This design was run with a modified .lib file in place of the original IHP SG13G2 PDK's. Gate delays, capacitances and power were changed (see the excerpt below), so these are not the results of the original IHP SG13G2. The PDK's .lef, .gds and wire RC files are unchanged.

==> config.mk <==
export PLATFORM = ihp-sg13g2
export DESIGN_NAME = apb4_master
export DESIGN_NICKNAME = d
export VERILOG_FILES = /design/src/rtl/apb4_master_pkg.sv /design/src/rtl/apb4_master_wdt.sv /design/src/rtl/apb4_master.sv
export SDC_FILE = /design/constraint.sdc
export NUM_CORES = 1
export LEC_CHECK = 0
export BUFFER_PORTS_ARGS = -buffer_cell sg13g2_buf_4
export CORE_ASPECT_RATIO = 1.5
export CORE_MARGIN = 20
export CORE_UTILIZATION = 45
export CTS_BUF_LIST = sg13g2_buf_16
export CTS_CLUSTER_DIAMETER = 60
export DETAILED_ROUTE_END_ITERATION = 16
export LIB_FILES = /design/modified/sg13g2_stdcell_typ_1p20V_25C.lib
export PLACE_DENSITY = 0.8
export SLEW_MARGIN = 20
export SYNTH_ARGS = -nofsm -noshare
export SYNTH_HDL_FRONTEND = slang
export SYNTH_SLANG_ARGS = --single-unit
==> constraint.sdc <==
create_clock -name clk_i -period 2.6 [get_ports clk_i]
set_input_delay 0.78 -clock clk_i [delete_from_list [all_inputs] [get_ports clk_i]]
set_output_delay 0.78 -clock clk_i [all_outputs]
set_load 0.01 [all_outputs]
==> src/rtl/apb4_master_pkg.sv <==
// apb4_master_pkg: FSM state encoding and pprot bit constants for the APB4 initiator
package apb4_master_pkg;

    typedef enum logic [1:0] {
        IDLE   = 2'd0,
        SETUP  = 2'd1,
        ACCESS = 2'd2,
        RESP   = 2'd3
    } apb4_mst_state_e;

    localparam logic [2:0] PPROT_PRIV  = 3'b001;
    localparam logic [2:0] PPROT_NSEC  = 3'b010;
    localparam logic [2:0] PPROT_INSTR = 3'b100;

endpackage

==> src/rtl/apb4_master_wdt.sv <==
// apb4_master_wdt: saturating wait-state counter that flags expiry on the TIMEOUT-th stalled cycle
module apb4_master_wdt #(
    parameter int TIMEOUT = 255
) (
    input  logic clk_i,
    input  logic rst_i,
    input  logic clr_i,
    input  logic en_i,
    output logic expire_o
);
    localparam int CW = (TIMEOUT > 0) ? $clog2(TIMEOUT + 1) : 1;
    localparam logic [CW-1:0] LAST = CW'((TIMEOUT > 0) ? TIMEOUT - 1 : 0);
    localparam logic [CW-1:0] MAX  = {CW{1'b1}};

    logic [CW-1:0] cnt_q, cnt_d;

    always_comb cnt_d = clr_i ? '0 : (en_i && cnt_q != MAX) ? cnt_q + 1'b1 : cnt_q;

    always_ff @(posedge clk_i) cnt_q <= rst_i ? '0 : cnt_d;

    // expiry fires in the cycle whose increment would make the count reach TIMEOUT
    assign expire_o = (TIMEOUT != 0) && en_i && (cnt_q == LAST);
endmodule

==> src/rtl/apb4_master.sv <==
// apb4_master: valid/ready request channel to APB4 SETUP/ACCESS transfers with watchdog abort
module apb4_master
    import apb4_master_pkg::*;
#(
    parameter int ADDR_WIDTH = 32,
    parameter int DATA_WIDTH = 32,
    parameter int TIMEOUT    = 255
) (
    input  logic                    clk_i,
    input  logic                    rst_i,
    input  logic                    req_valid_i,
    output logic                    req_ready_o,
    input  logic [ADDR_WIDTH-1:0]   req_addr_i,
    input  logic                    req_write_i,
    input  logic [DATA_WIDTH-1:0]   req_wdata_i,
    input  logic [DATA_WIDTH/8-1:0] req_strb_i,
    input  logic [2:0]              req_prot_i,
    output logic                    rsp_valid_o,
    input  logic                    rsp_ready_i,
    output logic [DATA_WIDTH-1:0]   rsp_rdata_o,
    output logic                    rsp_err_o,
    output logic                    rsp_tmo_o,
    output logic [ADDR_WIDTH-1:0]   paddr_o,
    output logic [2:0]              pprot_o,
    output logic                    psel_o,
    output logic                    penable_o,
    output logic                    pwrite_o,
    output logic [DATA_WIDTH-1:0]   pwdata_o,
    output logic [DATA_WIDTH/8-1:0] pstrb_o,
    input  logic                    pready_i,
    input  logic [DATA_WIDTH-1:0]   prdata_i,
    input  logic                    pslverr_i
);
    apb4_mst_state_e         state_q;
    logic                    req_ready_q, rsp_valid_q, rsp_err_q, rsp_tmo_q;
    logic                    psel_q, penable_q, pwrite_q;
    logic [DATA_WIDTH-1:0]   rsp_rdata_q, pwdata_q;
    logic [ADDR_WIDTH-1:0]   paddr_q;
    logic [2:0]              pprot_q;
    logic [DATA_WIDTH/8-1:0] pstrb_q;
    logic                    expire;

    apb4_master_wdt #(.TIMEOUT(TIMEOUT)) u_wdt (
        .clk_i    (clk_i),
        .rst_i    (rst_i),
        .clr_i    (state_q == SETUP),
        .en_i     (state_q == ACCESS && !pready_i),
        .expire_o (expire)
    );

    always_ff @(posedge clk_i) begin
        if (rst_i) begin
            state_q     <= IDLE;
            req_ready_q <= 1'b1;
            rsp_valid_q <= 1'b0;
            rsp_err_q   <= 1'b0;
            rsp_tmo_q   <= 1'b0;
            rsp_rdata_q <= '0;
            psel_q      <= 1'b0;
            penable_q   <= 1'b0;
            pwrite_q    <= 1'b0;
            pwdata_q    <= '0;
            paddr_q     <= '0;
            pprot_q     <= '0;
            pstrb_q     <= '0;
        end else begin
            case (state_q)
                IDLE: if (req_valid_i) begin
                    paddr_q     <= req_addr_i;
                    pwrite_q    <= req_write_i;
                    pwdata_q    <= req_wdata_i;
                    pstrb_q     <= req_write_i ? req_strb_i : '0;
                    pprot_q     <= req_prot_i;
                    psel_q      <= 1'b1;
                    req_ready_q <= 1'b0;
                    state_q     <= SETUP;
                end
                SETUP: begin
                    penable_q <= 1'b1;
                    state_q   <= ACCESS;
                end
                ACCESS: if (pready_i || expire) begin
                    // pready has priority over a watchdog expiry in the same cycle
                    psel_q      <= 1'b0;
                    penable_q   <= 1'b0;
                    rsp_valid_q <= 1'b1;
                    rsp_rdata_q <= (pready_i && !pwrite_q) ? prdata_i : '0;
                    rsp_err_q   <= pready_i ? pslverr_i : 1'b1;
                    rsp_tmo_q   <= !pready_i;
                    state_q     <= RESP;
                end
                RESP: if (rsp_ready_i) begin
                    rsp_valid_q <= 1'b0;
                    req_ready_q <= 1'b1;
                    state_q     <= IDLE;
                end
                default: state_q <= IDLE;
            endcase
        end
    end

    assign req_ready_o = req_ready_q;
    assign rsp_valid_o = rsp_valid_q;
    assign rsp_rdata_o = rsp_rdata_q;
    assign rsp_err_o   = rsp_err_q;
    assign rsp_tmo_o   = rsp_tmo_q;
    assign paddr_o     = paddr_q;
    assign pprot_o     = pprot_q;
    assign psel_o      = psel_q;
    assign penable_o   = penable_q;
    assign pwrite_o    = pwrite_q;
    assign pwdata_o    = pwdata_q;
    assign pstrb_o     = pstrb_q;
endmodule

==> ihp-sg13g2_excerpts/config.mk <==
# Some lines of ihp-sg13g2/config.mk
# The design's config.mk overrides what is set with ?=.
export DONT_USE_CELLS += \
sg13g2_lgcp_1 \
sg13g2_sighold \
sg13g2_slgcp_1 \
sg13g2_dfrbp_2
export IO_PLACER_V ?= Metal2
export IO_PLACER_H ?= Metal3
export MIN_ROUTING_LAYER    ?= Metal2
export MAX_ROUTING_LAYER    ?= Metal5
==> ihp-sg13g2_excerpts/tech.lef <==
# Some lines of ihp-sg13g2/lef/sg13g2_tech.lef
LAYER Metal2
  TYPE ROUTING ;
  DIRECTION VERTICAL ;
  PITCH 0.48 ;
  WIDTH 0.20 ;
END Metal2
LAYER Metal3
  TYPE ROUTING ;
  DIRECTION HORIZONTAL ;
  PITCH 0.42 ;
  WIDTH 0.20 ;
END Metal3
LAYER Metal4
  TYPE ROUTING ;
  DIRECTION VERTICAL ;
  PITCH 0.48 ;
  WIDTH 0.20 ;
END Metal4
LAYER Metal5
  TYPE ROUTING ;
  DIRECTION HORIZONTAL ;
  PITCH 0.42 ;
  WIDTH 0.20 ;
END Metal5
# Some lines of ihp-sg13g2/lef/sg13g2_stdcell.lef
SITE CoreSite
  CLASS CORE ;
  SIZE 0.48 BY 3.78 ;
END CoreSite
==> ihp-sg13g2_excerpts/setRC.tcl <==
# Some lines of ihp-sg13g2/setRC.tcl
# kohm/um and pF/um, for estimates until the routed wires are extracted.
set_layer_rc -layer Metal2 -resistance 2.53519E-03 -capacitance 1.69121E-04
set_layer_rc -layer Metal3 -resistance 1.54329E-03 -capacitance 1.82832E-04
set_layer_rc -layer Metal4 -resistance 6.31424E-04 -capacitance 1.66454E-04
set_layer_rc -layer Metal5 -resistance 6.84051E-04 -capacitance 8.57431E-05
set_wire_rc -signal -resistance 2.07259E-03 -capacitance 1.73072E-04
set_wire_rc -clock -resistance 2.48603E-03 -capacitance 1.44812E-04
==> ihp-sg13g2_excerpts/modified/cells.lib <==
/* modified .lib (not the original values) */
/* Excerpt of the modified library that the flow read. Cells: for some kinds of gate, the type with
   the most total area after synthesis of the first run. It also covers part of the worst setup path
   after synthesis of the first run. Some of that path's arcs have their delay table, with only the
   index points near the path's slews and loads. Where several tables fit an arc's edges, the
   slowest sets its delay; tables that set no delay on this path are left out. The other tables are
   samples, cut to their first index points. Everything else is left out. */
/* /design/modified/sg13g2_stdcell_typ_1p20V_25C.lib (modified) */
library (sg13g2_stdcell_typ_1p20V_25C) {
  delay_model : table_lookup;
  capacitive_load_unit (1,pf);
  leakage_power_unit : "1pW";
  time_unit : "1ns";
  voltage_unit : "1V";
  nom_voltage : 1.2;
  power_lut_template (POWER_7x7ds1) {
    variable_1 : input_transition_time;
    variable_2 : total_output_net_capacitance;
  }
  lu_table_template (TIMING_DELAY_7x7ds1) {
    variable_1 : input_net_transition;
    variable_2 : total_output_net_capacitance;
  }
  power_lut_template (passive_POWER_7x1ds1) {
    variable_1 : input_transition_time;
  }
  cell (sg13g2_a21oi_1) {
    area : 9.072;
    cell_leakage_power : 48.0803;
    pin (Y) {
      direction : "output";
      function : "!((A1*A2)+B1)";
      timing () {
        related_pin : "A1";
        timing_sense : negative_unate;
        timing_type : combinational;
        cell_rise (TIMING_DELAY_7x7ds1) {
          index_1 ("0.0186, 0.0966");
          index_2 ("0.001, 0.0234, 0.039");
          values ( \
            "0.0436265, 0.166194, 0.249924", \
            "0.0675625, 0.196381, 0.280506" \
          );
        }
      }
      internal_power () {
        related_pin : "B1";
        rise_power (POWER_7x7ds1) {
          index_1 ("0.0186, 0.0966, 0.174");
          index_2 ("0.001, 0.0234");
          values ( \
            "0.00313079, 0.00375545", \
            "0.0030478, 0.00340801", \
            "0.00326279, 0.00330114" \
          );
        }
      }
    }
    pin (A1) {
      direction : "input";
      capacitance : 0.00262211;
    }
    pin (A2) {
      direction : "input";
      capacitance : 0.00265306;
    }
    pin (B1) {
      direction : "input";
      capacitance : 0.00250411;
    }
  }
  cell (sg13g2_and4_1) {
    area : 14.5152;
    cell_leakage_power : 129.123;
    pin (X) {
      direction : "output";
      function : "(A*B*C*D)";
      timing () {
        related_pin : "A";
        timing_sense : positive_unate;
        timing_type : combinational;
        cell_rise (TIMING_DELAY_7x7ds1) {
          index_1 ("0.0186, 0.0966, 0.174");
          index_2 ("0.001, 0.0234, 0.039");
          values ( \
            "0.0841994, 0.145521, 0.179241", \
            "0.106456, 0.168286, 0.201946", \
            "0.124634, 0.187142, 0.221027" \
          );
        }
      }
    }
    pin (A) {
      direction : "input";
      capacitance : 0.00265414;
    }
    pin (B) {
      direction : "input";
      capacitance : 0.00279528;
    }
    pin (C) {
      direction : "input";
      capacitance : 0.00279013;
    }
    pin (D) {
      direction : "input";
      capacitance : 0.00279905;
    }
  }
  cell (sg13g2_buf_1) {
    area : 7.2576;
    cell_leakage_power : 58.468;
    pin (X) {
      direction : "output";
      function : "A";
      timing () {
        related_pin : "A";
        timing_sense : positive_unate;
        timing_type : combinational;
        cell_rise (TIMING_DELAY_7x7ds1) {
          index_1 ("0.0966, 0.174, 0.3294");
          index_2 ("0.0234, 0.039");
          values ( \
            "0.13729, 0.177445", \
            "0.157117, 0.197196", \
            "0.186488, 0.226491" \
          );
        }
        cell_fall (TIMING_DELAY_7x7ds1) {
          index_1 ("0.0186, 0.0966");
          index_2 ("0.001, 0.0234");
          values ( \
            "0.0484824, 0.0992597", \
            "0.0786428, 0.130765" \
          );
        }
      }
    }
    pin (A) {
      direction : "input";
      capacitance : 0.00219549;
    }
  }
  cell (sg13g2_dfrbpq_1) {
    area : 48.9888;
    cell_leakage_power : 255.258;
    pin (Q) {
      direction : "output";
      function : "IQ";
      timing () {
        related_pin : "CLK";
        timing_sense : non_unate;
        timing_type : rising_edge;
        cell_rise (TIMING_DELAY_7x7ds1) {
          index_1 ("0.0186, 0.0966");
          index_2 ("0.001, 0.0234, 0.039");
          values ( \
            "0.115671, 0.163951, 0.196005", \
            "0.143473, 0.192179, 0.224319" \
          );
        }
      }
    }
    pin (CLK) {
      direction : "input";
      capacitance : 0.00235423;
      internal_power () {
        rise_power (passive_POWER_7x1ds1) {
          index_1 ("0.0186, 0.0966");
          values ( \
            "0.0112677, 0.0108737" \
          );
        }
      }
    }
    pin (D) {
      direction : "input";
      capacitance : 0.00120668;
    }
    pin (RESET_B) {
      direction : "input";
      capacitance : 0.00432366;
    }
    ff (IQ,IQN) {
      clear : "RESET_B'";
      clocked_on : "CLK";
      next_state : "D";
    }
  }
  cell (sg13g2_inv_1) {
    area : 5.4432;
    cell_leakage_power : 25.8313;
    pin (Y) {
      direction : "output";
      function : "!(A)";
      timing () {
        related_pin : "A";
        timing_sense : negative_unate;
        timing_type : combinational;
        cell_rise (TIMING_DELAY_7x7ds1) {
          index_1 ("0.0186, 0.0966, 0.174");
          index_2 ("0.001, 0.0234");
          values ( \
            "0.0168631, 0.0696155", \
            "0.0326634, 0.104451", \
            "0.0405566, 0.132045" \
          );
        }
      }
    }
    pin (A) {
      direction : "input";
      capacitance : 0.00349829;
    }
  }
  cell (sg13g2_mux2_1) {
    area : 18.144;
    cell_leakage_power : 108.389;
    pin (X) {
      direction : "output";
      function : "(!S*A0)+(S*A1)";
      timing () {
        related_pin : "A0";
        timing_sense : positive_unate;
        timing_type : combinational;
        cell_rise (TIMING_DELAY_7x7ds1) {
          index_1 ("0.0186, 0.0966");
          index_2 ("0.001, 0.0234");
          values ( \
            "0.0474351, 0.0898365", \
            "0.068758, 0.111359" \
          );
        }
      }
    }
    pin (A0) {
      direction : "input";
      capacitance : 0.00280836;
    }
    pin (A1) {
      direction : "input";
      capacitance : 0.00291346;
    }
    pin (S) {
      direction : "input";
      capacitance : 0.00510081;
    }
  }
  cell (sg13g2_nand2_1) {
    area : 7.2576;
    cell_leakage_power : 50.3723;
    pin (Y) {
      direction : "output";
      function : "!(A*B)";
      timing () {
        related_pin : "B";
        timing_sense : negative_unate;
        timing_type : combinational;
        cell_fall (TIMING_DELAY_7x7ds1) {
          index_1 ("0.0966, 0.174");
          index_2 ("0.001, 0.0234");
          values ( \
            "0.0304441, 0.0841806", \
            "0.0377253, 0.100143" \
          );
        }
      }
      internal_power () {
        related_pin : "B";
        rise_power (POWER_7x7ds1) {
          index_1 ("0.0186, 0.0966, 0.174");
          index_2 ("0.001, 0.0234, 0.039");
          values ( \
            "0.00147698, 0.00158869, 0.00157", \
            "0.00136147, 0.00148561, 0.00148955", \
            "0.00144956, 0.00143892, 0.00146702" \
          );
        }
      }
    }
    pin (A) {
      direction : "input";
      capacitance : 0.0024819;
    }
    pin (B) {
      direction : "input";
      capacitance : 0.00256118;
    }
  }
  cell (sg13g2_nor2_1) {
    area : 7.2576;
    cell_leakage_power : 67.168;
    pin (Y) {
      direction : "output";
      function : "!(A+B)";
    }
    pin (A) {
      direction : "input";
      capacitance : 0.00285824;
    }
    pin (B) {
      direction : "input";
      capacitance : 0.00274392;
    }
  }
  cell (sg13g2_nor4_1) {
    area : 10.8864;
    pin (Y) {
      direction : "output";
      function : "!(A+B+C+D)";
      timing () {
        related_pin : "C";
        timing_sense : negative_unate;
        timing_type : combinational;
        cell_rise (TIMING_DELAY_7x7ds1) {
          index_1 ("0.0186, 0.0966");
          index_2 ("0.001, 0.0234");
          values ( \
            "0.0712709, 0.26612", \
            "0.0887432, 0.284983" \
          );
        }
      }
    }
    pin (A) {
      direction : "input";
      capacitance : 0.00280754;
    }
    pin (B) {
      direction : "input";
      capacitance : 0.00282282;
    }
    pin (C) {
      direction : "input";
      capacitance : 0.00279399;
    }
    pin (D) {
      direction : "input";
      capacitance : 0.00266263;
    }
  }
  cell (sg13g2_o21ai_1) {
    area : 9.072;
    cell_leakage_power : 70.9184;
    pin (Y) {
      direction : "output";
      function : "!((A1+A2)*B1)";
      timing () {
        related_pin : "B1";
        timing_sense : negative_unate;
        timing_type : combinational;
        when : "(!A1 * A2)";
        cell_rise (TIMING_DELAY_7x7ds1) {
          index_1 ("0.0186, 0.0966, 0.174");
          index_2 ("0.001, 0.0234");
          values ( \
            "0.01861, 0.0737427", \
            "0.0354943, 0.104552", \
            "0.0443837, 0.130249" \
          );
        }
      }
    }
    pin (A1) {
      direction : "input";
      capacitance : 0.00360756;
    }
    pin (A2) {
      direction : "input";
      capacitance : 0.00357444;
    }
    pin (B1) {
      direction : "input";
      capacitance : 0.0034343;
    }
  }
  cell (sg13g2_or3_1) {
    area : 12.7008;
    cell_leakage_power : 87.7846;
    pin (X) {
      direction : "output";
      function : "(A+B+C)";
      timing () {
        related_pin : "A";
        timing_sense : positive_unate;
        timing_type : combinational;
        cell_rise (TIMING_DELAY_7x7ds1) {
          index_1 ("0.0186, 0.0966, 0.174");
          index_2 ("0.001, 0.0234, 0.039");
          values ( \
            "0.0555185, 0.113689, 0.15128", \
            "0.0906801, 0.14919, 0.186746", \
            "0.114586, 0.174035, 0.211558" \
          );
        }
      }
    }
    pin (A) {
      direction : "input";
      capacitance : 0.00256829;
    }
    pin (B) {
      direction : "input";
      capacitance : 0.00250235;
    }
    pin (C) {
      direction : "input";
      capacitance : 0.00237905;
    }
  }
  cell (sg13g2_tiehi) {
    area : 7.2576;
    cell_leakage_power : 22.6458;
    pin (L_HI) {
      direction : "output";
      function : "1";
    }
  }
}
(results with the modified .lib)
; Word-level counts from Yosys, hierarchy flattened
; Cells that the tools add are included.
[word_totals]
n_memories = 0
input_bits = 110
register_bits = 120
rom_bits = 0
latch_bits = 0
ramBits = 0
[classes]
multipliers = 0
n_reduce_logical = 20
bitwise_logic = 0
add_sub_neg = 1
order_cmp = 0
n_eq_ne = 8
n_mux = 17
div = 0
shift = 0
[ops]
columns = cell, count
row1 = 2-to-1 mux 32 bit, 1
row2 = AND reduction 3 bit, 4
row3 = adder 8 x 1 -> 8 bit (second input constant), 1
row4 = equality test 8 bit (second input constant), 1
row5 = != test 8 bit (second input constant), 1
row6 = one-hot mux 1 bit (2 select lines), 4
row7 = one-hot mux 2 bit (4 select lines), 1
row8 = nonzero test 2 bit, 4
row9 = 2-to-1 mux 1 bit, 7
row10 = 2-to-1 mux 2 bit, 3
row11 = AND reduction 2 bit, 3
row12 = equality test 2 bit (second input constant), 2
row13 = logical AND 1 bit, 4
row14 = 2-to-1 mux 4 bit, 1
row15 = != test 2 bit (second input constant), 2
row16 = equality test 2 x 1 -> 1 bit (second input constant), 1
row17 = logical NOT 1 bit, 2
row18 = logical NOT 2 bit, 1
row19 = != test 2 x 1 -> 1 bit (second input constant), 1
row20 = OR reduction 2 bit, 1
row21 = logical OR 1 bit, 1

; Logic depth before layout (Yosys ltp)
; Gate-level depths: netlist of the first run.
[logic_depth]
ltp_word = 6
ltp_mapped = 6

; Cells and area by module
; A second synthesis of the first run with hierarchy kept.
[hier_totals]
cells_unflattened = 568
area_unflattened_um2 = 10153.4
[modules_own_cells]
columns = module, area_per_inst_um2, seq_area_each_um2, cells_per_inst, n_inst
row1 = apb4_master, 9346.0, 5486.7, 520, 1
row2 = apb4_master_wdt, 807.4, 391.9, 48, 1

; Worst setup path after synthesis of the first run
; OpenSTA, ideal clock, no wires.
[synth_timing]
path_kind = input to register
start = in rst_i
end = reg rsp_rdata_q[2] (netlist: rsp_rdata_o[2])
setup_ps = 91
cell_stages = 5
setup_slack_ps = 1245
arrival_ps = 1265
required_time_ps = 2509
cell_sequence = buf_1 -> nor4_1 -> buf_1 -> nand2_1 -> o21ai_1
[synth_rtl]
columns = element, line
row1 = start: declaration, apb4_master.sv:10  ; input logic rst_i,
row2 = end signal: assignment, apb4_master.sv:87  ; rsp_rdata_q <= (pready_i && !pwrite_q) ? prdata_i : '0;
row3 = end: declaration, apb4_master.sv:37  ; logic [DATA_WIDTH-1:0] rsp_rdata_q, pwdata_q;

; Worst setup path after layout of the first run
[layout_timing]
start = in pready_i
end = reg rsp_rdata_q[7] (netlist: rsp_rdata_o[7])
[layout_between]
elab_chain_cells = 5
[layout_rtl]
columns = element, line
row1 = start: declaration, apb4_master.sv:30  ; input logic pready_i,
row2 = logical NOT 1 bit, apb4_master.sv:47  ; .en_i (state_q == ACCESS && !pready_i),
row3 = logical AND 1 bit, apb4_master.sv:47
row4 = logical AND 1 bit, apb4_master_wdt.sv:22  ; assign expire_o = (TIMEOUT != 0) && en_i && (cnt_q == LAST);
row5 = logical OR 1 bit, apb4_master.sv:82  ; ACCESS: if (pready_i || expire) begin
row6 = AND reduction 2 bit (no line), --
; Several ways; a longest one is shown, not always the timed one.
; A chain may end at the register's enable or synchronous reset.

; The excerpt's cells in the synthesized netlist of the first run
[synth_cell_usage]
columns = cell, count, total_area_um2
row1 = dfrbpq_1, 120, 5878.7
row2 = nand2_1, 207, 1502.3
row3 = a21oi_1, 79, 716.7
row4 = o21ai_1, 37, 335.7
row5 = buf_1, 31, 225.0
row6 = nor2_1, 10, 72.6
row7 = inv_1, 8, 43.5
row8 = mux2_1, 1, 18.1
row9 = and4_1, 1, 14.5
row10 = or3_1, 1, 12.7
row11 = nor4_1, 1, 10.9
row12 = tiehi, 1, 7.3
row13 = types not in the excerpt (12), 40, 451.8
row14 = all cells, 537, 9289.7

; Worst setup path after synthesis of the first run, arc by arc
; OpenSTA, ideal clock, no wires.
[synth_launch]
path_kind = input to register
port_arrival_ns = 0.7800
[synth_arcs]
columns = cell, pins, edge_in_out, input_slew_ns, output_load_pF, arc_delay_ns, out_arrival_ns
row1 = buf_1, A->X, fall->fall, 0.0000, 0.0192, 0.0823, 0.8623
row2 = nor4_1, C->Y, fall->rise, 0.0620, 0.0120, 0.1770, 1.0394
row3 = buf_1, A->X, rise->rise, 0.1898, 0.0266, 0.1684, 1.2078
row4 = nand2_1, B->Y, rise->fall, 0.1083, 0.0033, 0.0373, 1.2450
row5 = o21ai_1, B1->Y, fall->rise, 0.0212, 0.0012, 0.0197, 1.2647
[synth_capture]
arrival_ns = 1.2647
required_time_ns = 2.5092
setup_slack_ns = 1.2445

(results with the modified .lib)
==> results.txt, run 1 <==
Hold WC Path Type: flip-flop to flip-flop
Outcome: finished, violations left
First-pass GRT wire length: 38770 um
Metal2 WL: 14020 um
Io pins: 220
Synth unique cells: 24
Max incr delay on CP: 0.34 ns
Num CTS Buffers: 49
Final Cycle Share: 57.38%
Synth top cells by count: nand2_1, dfrbpq_1, a21oi_1
Root Driver: buf_16
Drt pass-1 iters: 4
Clk pin slew, worst setup/hold paths: 0.02 ns
Core Box Area: 19920 um2
Worst Skew: 0.01134 ns
Unrepaired setup endpoints after global routing: false
Seq/Total Area, Yosys: 63.28%
CP cell instances: buf_4 > inv_1 > nor4_1 > buf_1 > buf_1 > nand2_1 > o21ai_1
All-Layer GR Usage: 10.41%
Leak pwr: 200.6 nW
Vias in the first global route: 5083
Ys Warns: 1
Nets: 1054
Most common cell in the netlist: nand2_1
Rows: 45
GPL Wtd Cong: 0.6047
Startpoint types: input pin
CTS resizes: 0
Most frequent CP cell: buf_1
Post-route cell area: 15680 um2
Final Setup Violations: 0
Failing checks: max-fanout violations
Pins over their fanout limit: 1
Initial drt markers: 202
Pins over their slew limit: 0
Die area: 33980 um2
Port buffer count: 219
Remaining DRCs: 0
# Post-CTS Setup Buffers: 0
Max FO, Critical Path: 8
H-tree depth: 5
Worst Path Buf+Inv: 4
Hold_buf cts: 0
Slew headroom: 84.13%
Placed Area: 13410 um2
# Taps: 0
Post-Syn Instances: 537
Initial core utilization: 46.63%
CP arrival: 1.65 ns
CP delay by family, top: buffers and inverters
Worst skew pair latency: 0.25 ns
Kind of critical path: input pin to flip-flop
ANT nets after route: 0
DIE WIDTH: 157.3 um
Area of the multi-input gates: 3065 um2
Avg WL per Cell: 27.42 um
Critical Path RT: 2.75 ns
Worst R2R Setup Slack: 1.43 ns
Mean Syn Cell Area: 17.30 um2
Seq cells post-synth: 120
Fin crit period: 1.492 ns
Fraction of layout cells with a size suffix above 1: 28.42%
Routed wl Metal4: 604 um
CP endpoint kind: flip-flop
Largest net degree at the start of global routing: 17
Initial antenna violation count: 0
Layout fillers: 765
Worst Tran Pin Value: 0.3980 ns
CTS tree: built
Main synth FF type: dfrbpq_1
Final hold vios: 0
Fmax: 670.3 MHz
Area delta synth->final: 68.79%
Largest cells by area after synthesis: dfrbpq_1, nand2_1, a21oi_1
Via density: 5.196
Grt total ovfl: 0
Number of diodes: 0
DP Worst Slack: 0.8529 ns
Clk buf depth: 3
Final worst slack: 1.108 ns
Max-Cap Viols: 0
Area leader, netlist: dfrbpq_1
DP Wirelength: 19830 um
Detail Route Metal3 WL: 11420 um
Cell area power density: 421.5 nW/um2
Vias: 4936
Clk sinks: 120
CP max-delay cell: nor4_1
Setup TNS: 0 ns
Post-Syn Area: 9290 um2
Synth top area share: 63.28%
Reg area: 5879 um2
IR Drop Worst-Case VDD: 8541 uV
Die Ht: 216.0 um
Detailed Route WL: 26050 um
[stage by stage]
stage | hold slack [ns] | std cells | utilization (%) | power [mW]
after floorplan | 0.2012 | 656 | - | 2.891
after global placement | 0.1932 | 893 | 67.33 | 3.145
after detailed placement | 0.1956 | 893 | 67.33 | 3.158
after CTS | 0.1997 | 950 | 78.71 | 6.624
after global routing | 0.2064 | 950 | 78.71 | 6.760
final | 0.1974 | 950 | 78.71 | 6.610
[sequential cells by signal (all words and copies together), names as in the netlist]
signal	count
paddr_o	32
pwdata_o	32
rsp_rdata_o	32
u_wdt.cnt_q	8
pstrb_o	4
pprot_o	3
state_q	2
penable_o	1
psel_o	1
pwrite_o	1
req_ready_o	1
rsp_err_o	1
rsp_tmo_o	1
rsp_valid_o	1
[routing by layer]
metal   GRT usage, %  vias to the layer above  share of wire, %
Metal1             -                     2571                 -
Metal2         27.13                     2261                54
Metal3         15.58                      104                44
Metal4        0.2428                        0               2.3
Metal5             0                        -                 0
[worst min-delay path, delay by kind of cell, from the launching register on]
kind             cells  cell delay [ns]
AND/OR/NAND/NOR      1             0.02
flip-flops           1             0.13
AO/OA/AOI/OAI        1             0.03
[final timing paths]
path	startpoint	to	depth (start not counted)
min	rsp_rdata_o[6]$_SDFFE_PP0P_	rsp_rdata_o[6]$_SDFFE_PP0P_	2
max reg2reg	u_wdt.cnt_q[2]$_SDFFE_PP0P_	rsp_rdata_o[13]$_SDFFE_PP0P_	6
min reg2reg	rsp_rdata_o[6]$_SDFFE_PP0P_	rsp_rdata_o[6]$_SDFFE_PP0P_	2
max	pready_i	rsp_rdata_o[7]$_SDFFE_PP0P_	7
[logic make-up (layout without fill, tap and decap cells)]
logic type | Yosys count | in the layout | share of synthesized area, %
buf+inv | 42 | 336 | 3.652
simple gates | 251 | 251 | 20.57
other cells | 1 | 120 | 0.07813
compound gates | 122 | 122 | 12.23
flops | 120 | 120 | 63.28
mux | 1 | 1 | 0.1953
[placed cells by master (no fill, tap or decap), types with 2 or more instances in the layout]
cell type	netlist	routed
a21o_1	2	2
nand2_1	207	207
inv_1	8	16
buf_1	31	52
a221oi_1	3	3
nor3_1	7	7
a21oi_1	79	79
tiehi	1	120
buf_16	0	49
nand3_1	7	7
nor2_1	10	10
dfrbpq_1	120	120
o21ai_1	37	37
nand4_1	4	4
nand2b_1	5	5
nor2b_1	5	5
buf_4	0	219
[final cells by class]
type	count	area share, %
sequential	120	37.49
timing repair buffer	271	22.68
multi-input combinational	374	19.54
clock inverter	8	0.2777
tie	120	5.554
inverter	8	0.2777
clock buffer	49	14.17
[where the power goes]
group | internal (mW) | total [mW] | switching, mW
registers | 2.69 | 2.73 | 0.0416
clock network | 2.63 | 3.45 | 0.823
logic | 0.217 | 0.429 | 0.211
(Power assumes the default switching activity.)
==> run 2: changes to the inputs <==
Clock period 2.6 ns to 1.4 ns, I/O delays scaled along.
(results with the modified .lib)
==> results.txt, run 2 (synthesized netlist as in run 1, its figures left out) <==
Outcome: finished, violations left
Startpoint types: input pin
ANT nets after route: 0
Worst Tran Pin Value: 0.3046 ns
Die area: 33980 um2
Failing checks: max-fanout violations
Initial core utilization: 46.63%
Clk buf depth: 3
Detailed Route WL: 26680 um
# Taps: 0
Reg power frac: 41.1%
CP max-delay cell: nor2_1
CP cell instances: buf_4 > nand2b_1 > nor2_1 > buf_8 > buf_8 > nand2_1 > a21oi_1
DP Wirelength: 19790 um
Layout Cells excl Fill: 951
Via density: 5.230
Cell area power density: 780.2 nW/um2
Num CTS Buffers: 49
Vias in the first global route: 5143
First-pass GRT wire length: 39180 um
Final Cycle Share: 70.95%
Rows: 45
Pins over their slew limit: 0
GPL Wtd Cong: 0.5959
Worst Skew: 0.007975 ns
Clk pwr share: 52.0%
Die Ht: 216.0 um
Core Box Area: 19920 um2
IR Drop Worst-Case VDD: 12100 uV
Initial antenna violation count: 0
Io pins: 220
Max-Cap Viols: 0
Critical Path RT: 1.55 ns
Kind of critical path: input pin to flip-flop
Layout fillers: 729
Worst skew pair latency: 0.25 ns
Final hold vios: 0
CP arrival: 1.14 ns
CTS resizes: 0
Hold_buf cts: 0
Vias: 4974
Logic pwr share: 6.9%
Fin crit period: 0.9932 ns
Max incr delay on CP: 0.25 ns
Most frequent CP cell: buf_8
Clk sinks: 120
Nets: 1055
Final worst slack: 0.4068 ns
Unrepaired setup endpoints after global routing: false
All-Layer GR Usage: 10.53%
Root Driver: buf_16
Grt total ovfl: 0
CP endpoint kind: flip-flop
Port buffer count: 219
Setup TNS: 0 ns
Avg WL per Cell: 28.06 um
Cell Int Power: 10.32 mW
Highest-count cells in the layout ignoring fill and taps: buf_4, nand2_1, dfrbpq_1, tiehi, a21oi_1
Area delta synth->final: 70.33%
Max FO, Critical Path: 8
Drt pass-1 iters: 4
H-tree depth: 5
Most common cell after layout, fill and taps aside: buf_4
Fmax: 1007 MHz
Remaining DRCs: 0
Initial drt markers: 250
Leak pwr: 201.5 nW
CTS tree: built
Net switching power: 2.028 mW
Fraction of layout cells with a size suffix above 1: 29.55%
Clk pin slew, worst setup/hold paths: 0.02 ns
Pins over their fanout limit: 1
Largest net degree at the start of global routing: 17
Hold WC Path Type: flip-flop to flip-flop
DP Worst Slack: 0.1838 ns
Number of diodes: 0
# Post-CTS Setup Buffers: 0
Slew headroom: 87.85%
Final Setup Violations: 0
DIE WIDTH: 157.3 um
Switching share of power: 16.43%
Placed Cells incl. Taps: 894
==> run 2: cell type report <==
cell class,count,area (um2),share of cell area (%)
repair buffers,272,3700,23.38
tie cells,120,870.9,5.504
flip-flops and latches,120,5879,37.15
multi-input cells,374,3065,19.37
inverters,8,43.55,0.2752
clock buffers,49,2223,14.05
clock inverters,8,43.55,0.2752
==> run 2: per-layer routing <==
layer,track usage [%],vias to the layer above,wire length (um)
Metal1,-,2578,-
Metal2,27.77,2263,14460
Metal3,15.45,133,11330
Metal4,0.2833,0,893
Metal5,0,-,0
==> run 2: critical path, delay by kind of cell <==
kind / cells / cell delay (ns)
and+or+nand+nor: 3 / 0.34
buffers and inverters: 3 / 0.28
AOI/OAI and AO/OA: 1 / 0.09
==> run 2: final timing paths <==
| check | cells past startpoint | slack [ns] | start | to |
|---|---|---|---|---|
| hold reg to reg | 2 | 0.20 | rsp_rdata_o[29]$_SDFFE_PP0P_ | rsp_rdata_o[29]$_SDFFE_PP0P_ |
| setup / recovery | 7 | 0.41 | req_valid_i | paddr_o[30]$_SDFFE_PP0P_ |
| hold / removal | 2 | 0.20 | rsp_rdata_o[29]$_SDFFE_PP0P_ | rsp_rdata_o[29]$_SDFFE_PP0P_ |
| setup reg to reg | 5 | 0.43 | u_wdt.cnt_q[5]$_SDFFE_PP0P_ | rsp_rdata_o[11]$_SDFFE_PP0P_ |
==> run 2: through the flow <==
step / power, mW / util, % / instance area, um2 / hold WS [ns]
floorplan: 5.369 / - / 10150 / 0.2012
global placement: 5.881 / 68.05 / 13560 / 0.1934
detailed placement: 5.907 / 68.05 / 13560 / 0.1966
CTS: 12.36 / 79.43 / 15820 / 0.2001
global route: 12.61 / 79.43 / 15820 / 0.2080
finish: 12.35 / 79.43 / 15820 / 0.1985
==> run 2: power groups by stage <==
stage / Clock [mW] / Combinational (mW) / Sequential (mW)
floorplan: 0 / 0.261 / 5.11
global placement: 0 / 0.795 / 5.09
detailed placement: 0 / 0.814 / 5.09
CTS: 6.44 / 0.841 / 5.07
global route: 6.60 / 0.919 / 5.09
finish: 6.42 / 0.848 / 5.07
==> run 3: changes to the inputs <==
Clock period 1.4 ns to 1 ns, I/O delays scaled along.
(results with the modified .lib)
==> results.txt, run 3 (synthesized netlist as in run 1, its figures left out) <==
Outcome: finished, violations left
Failing checks: max-fanout violations
Avg WL per Cell: 26.48 um
First-pass GRT wire length: 37990 um
IR Drop Worst-Case VDD: 23360 uV
CP max-delay cell: or3_1
Final Cycle Share: 90.02%
Grt total ovfl: 0
CP endpoint kind: flip-flop
Cell area power density: 1080 nW/um2
Clk sinks: 120
ANT nets after route: 0
Final Setup Violations: 0
Max incr delay on CP: 0.17 ns
Layout fillers: 731
CP delay by family, top: simple AND/OR/NAND/NOR gates
All-Layer GR Usage: 10.21%
Io pins: 220
Final core utilization: 80.16%
CP cell instances: nand4_1 > or3_1 > a21oi_2 > buf_8 > buf_1 > o21ai_1
Detailed Route WL: 25630 um
Largest net degree at the start of global routing: 17
Root Driver: buf_16
Startpoint types: flip-flop
Num CTS Buffers: 49
DP Wirelength: 20060 um
Layout Cells excl Fill: 968
Number of diodes: 0
Initial core utilization: 46.63%
Highest-count cells in the layout ignoring fill and taps: buf_4, nand2_1, dfrbpq_1, tiehi, a21oi_1
GPL Wtd Cong: 0.6040
Hold WC Path Type: input pin to flip-flop
CP arrival: 1.07 ns
Drt pass-1 iters: 4
Fin crit period: 0.9002 ns
Max FO, Critical Path: 8
DIE WIDTH: 157.3 um
Post-route cell area: 15970 um2
Clk pin slew, worst setup/hold paths: 0.02 ns
CTS tree: built
Pins over their slew limit: 0
Vias: 4977
Fmax: 1111 MHz
Worst Path Buf+Inv: 2
Vias in the first global route: 5050
Nets: 1072
Port buffer count: 219
Worst Tran Pin Value: 0.1361 ns
Initial antenna violation count: 0
Fraction of layout cells with a size suffix above 1: 30.48%
Remaining DRCs: 0
# Taps: 0
Critical Path RT: 1.17 ns
Leak pwr: 198.6 nW
H-tree depth: 5
Slew headroom: 94.57%
Final hold vios: 0
Rows: 45
Worst Skew: 0.01652 ns
Core Box Area: 19920 um2
Kind of critical path: flip-flop to flip-flop
Via density: 5.142
Worst skew pair latency: 0.26 ns
Most common cell after layout, fill and taps aside: buf_4
Pins over their fanout limit: 1
Worst R2R Setup Slack: 0.1 ns
Area delta synth->final: 71.91%
Initial drt markers: 254
Die Ht: 216.0 um
Placed Area: 13700 um2
Max-Cap Viols: 0
Unrepaired setup endpoints after global routing: false
Clk buf depth: 3
Die area: 33980 um2
Placed Cells incl. Taps: 911
==> run 3: cell types whose count changed in the layout (fill, tap and decap cells not counted), sizes merged <==
cell,before,now
buf,321,338
==> run 3: final timing paths <==
check / startpoint / endpoint / depth (start not counted)
setup / recovery: u_wdt.cnt_q[2]$_SDFFE_PP0P_ / rsp_rdata_o[21]$_SDFFE_PP0P_ / 6
hold / removal: prdata_i[7] / rsp_rdata_o[7]$_SDFFE_PP0P_ / 3
setup reg to reg: u_wdt.cnt_q[2]$_SDFFE_PP0P_ / rsp_rdata_o[21]$_SDFFE_PP0P_ / 6
hold reg to reg: rsp_rdata_o[17]$_SDFFE_PP0P_ / rsp_rdata_o[17]$_SDFFE_PP0P_ / 2
==> run 3: cell type report <==
cell class / count / area, um2 / area share [%]
inverter: 8 / 43.55 / 0.2727
clock inverter: 8 / 43.55 / 0.2727
tie: 120 / 870.9 / 5.453
multi-input combinational: 374 / 3065 / 19.19
timing repair buffer: 289 / 3847 / 24.09
sequential: 120 / 5879 / 36.81
clock buffer: 49 / 2223 / 13.92
==> run 3: what timing repair did <==
item | in CTS | in global routing
gates resized for setup | 0 | 2
setup buffers | 0 | 0
hold buffers | 0 | 0
endpoints found under the setup margin | 0 | 8
==> run 3: per-layer routing <==
| layer | global-route usage [%] | wire length (um) |
|---|---|---|
| Metal2 | 26.58 | 13840 |
| Metal3 | 15.37 | 11120 |
| Metal4 | 0.1214 | 604 |
| Metal5 | 0 | 70 |
==> run 3: tightest hold or removal path, cell delays in order <==
cell and delay (ns):
buf_4 0.05, nand2_1 0.02, o21ai_1 0.02
==> run 3: stage by stage <==
stage | setup TNS, ns | power [mW] | hold slack [ns] | setup WS [ns]
after CTS | 0 | 17.29 | 0.1428 | 0.02325
after global routing | 0 | 17.66 | 0.1043 | 0.07622
after global placement | 0 | 8.238 | 0.1940 | 0.04227
after floorplan | 0 | 7.517 | 0.2012 | 0.1245
final | 0 | 17.25 | 0.1568 | 0.09976
after detailed placement | -1.893 | 8.274 | 0.1971 | -0.1506
==> run 3: report_power, final <==
part	total (mW)	internal, mW	switching [mW]
combinational	1.18	0.620	0.555
sequential	7.10	6.99	0.103
clock	8.98	6.83	2.15
total	17.3	14.4	2.81
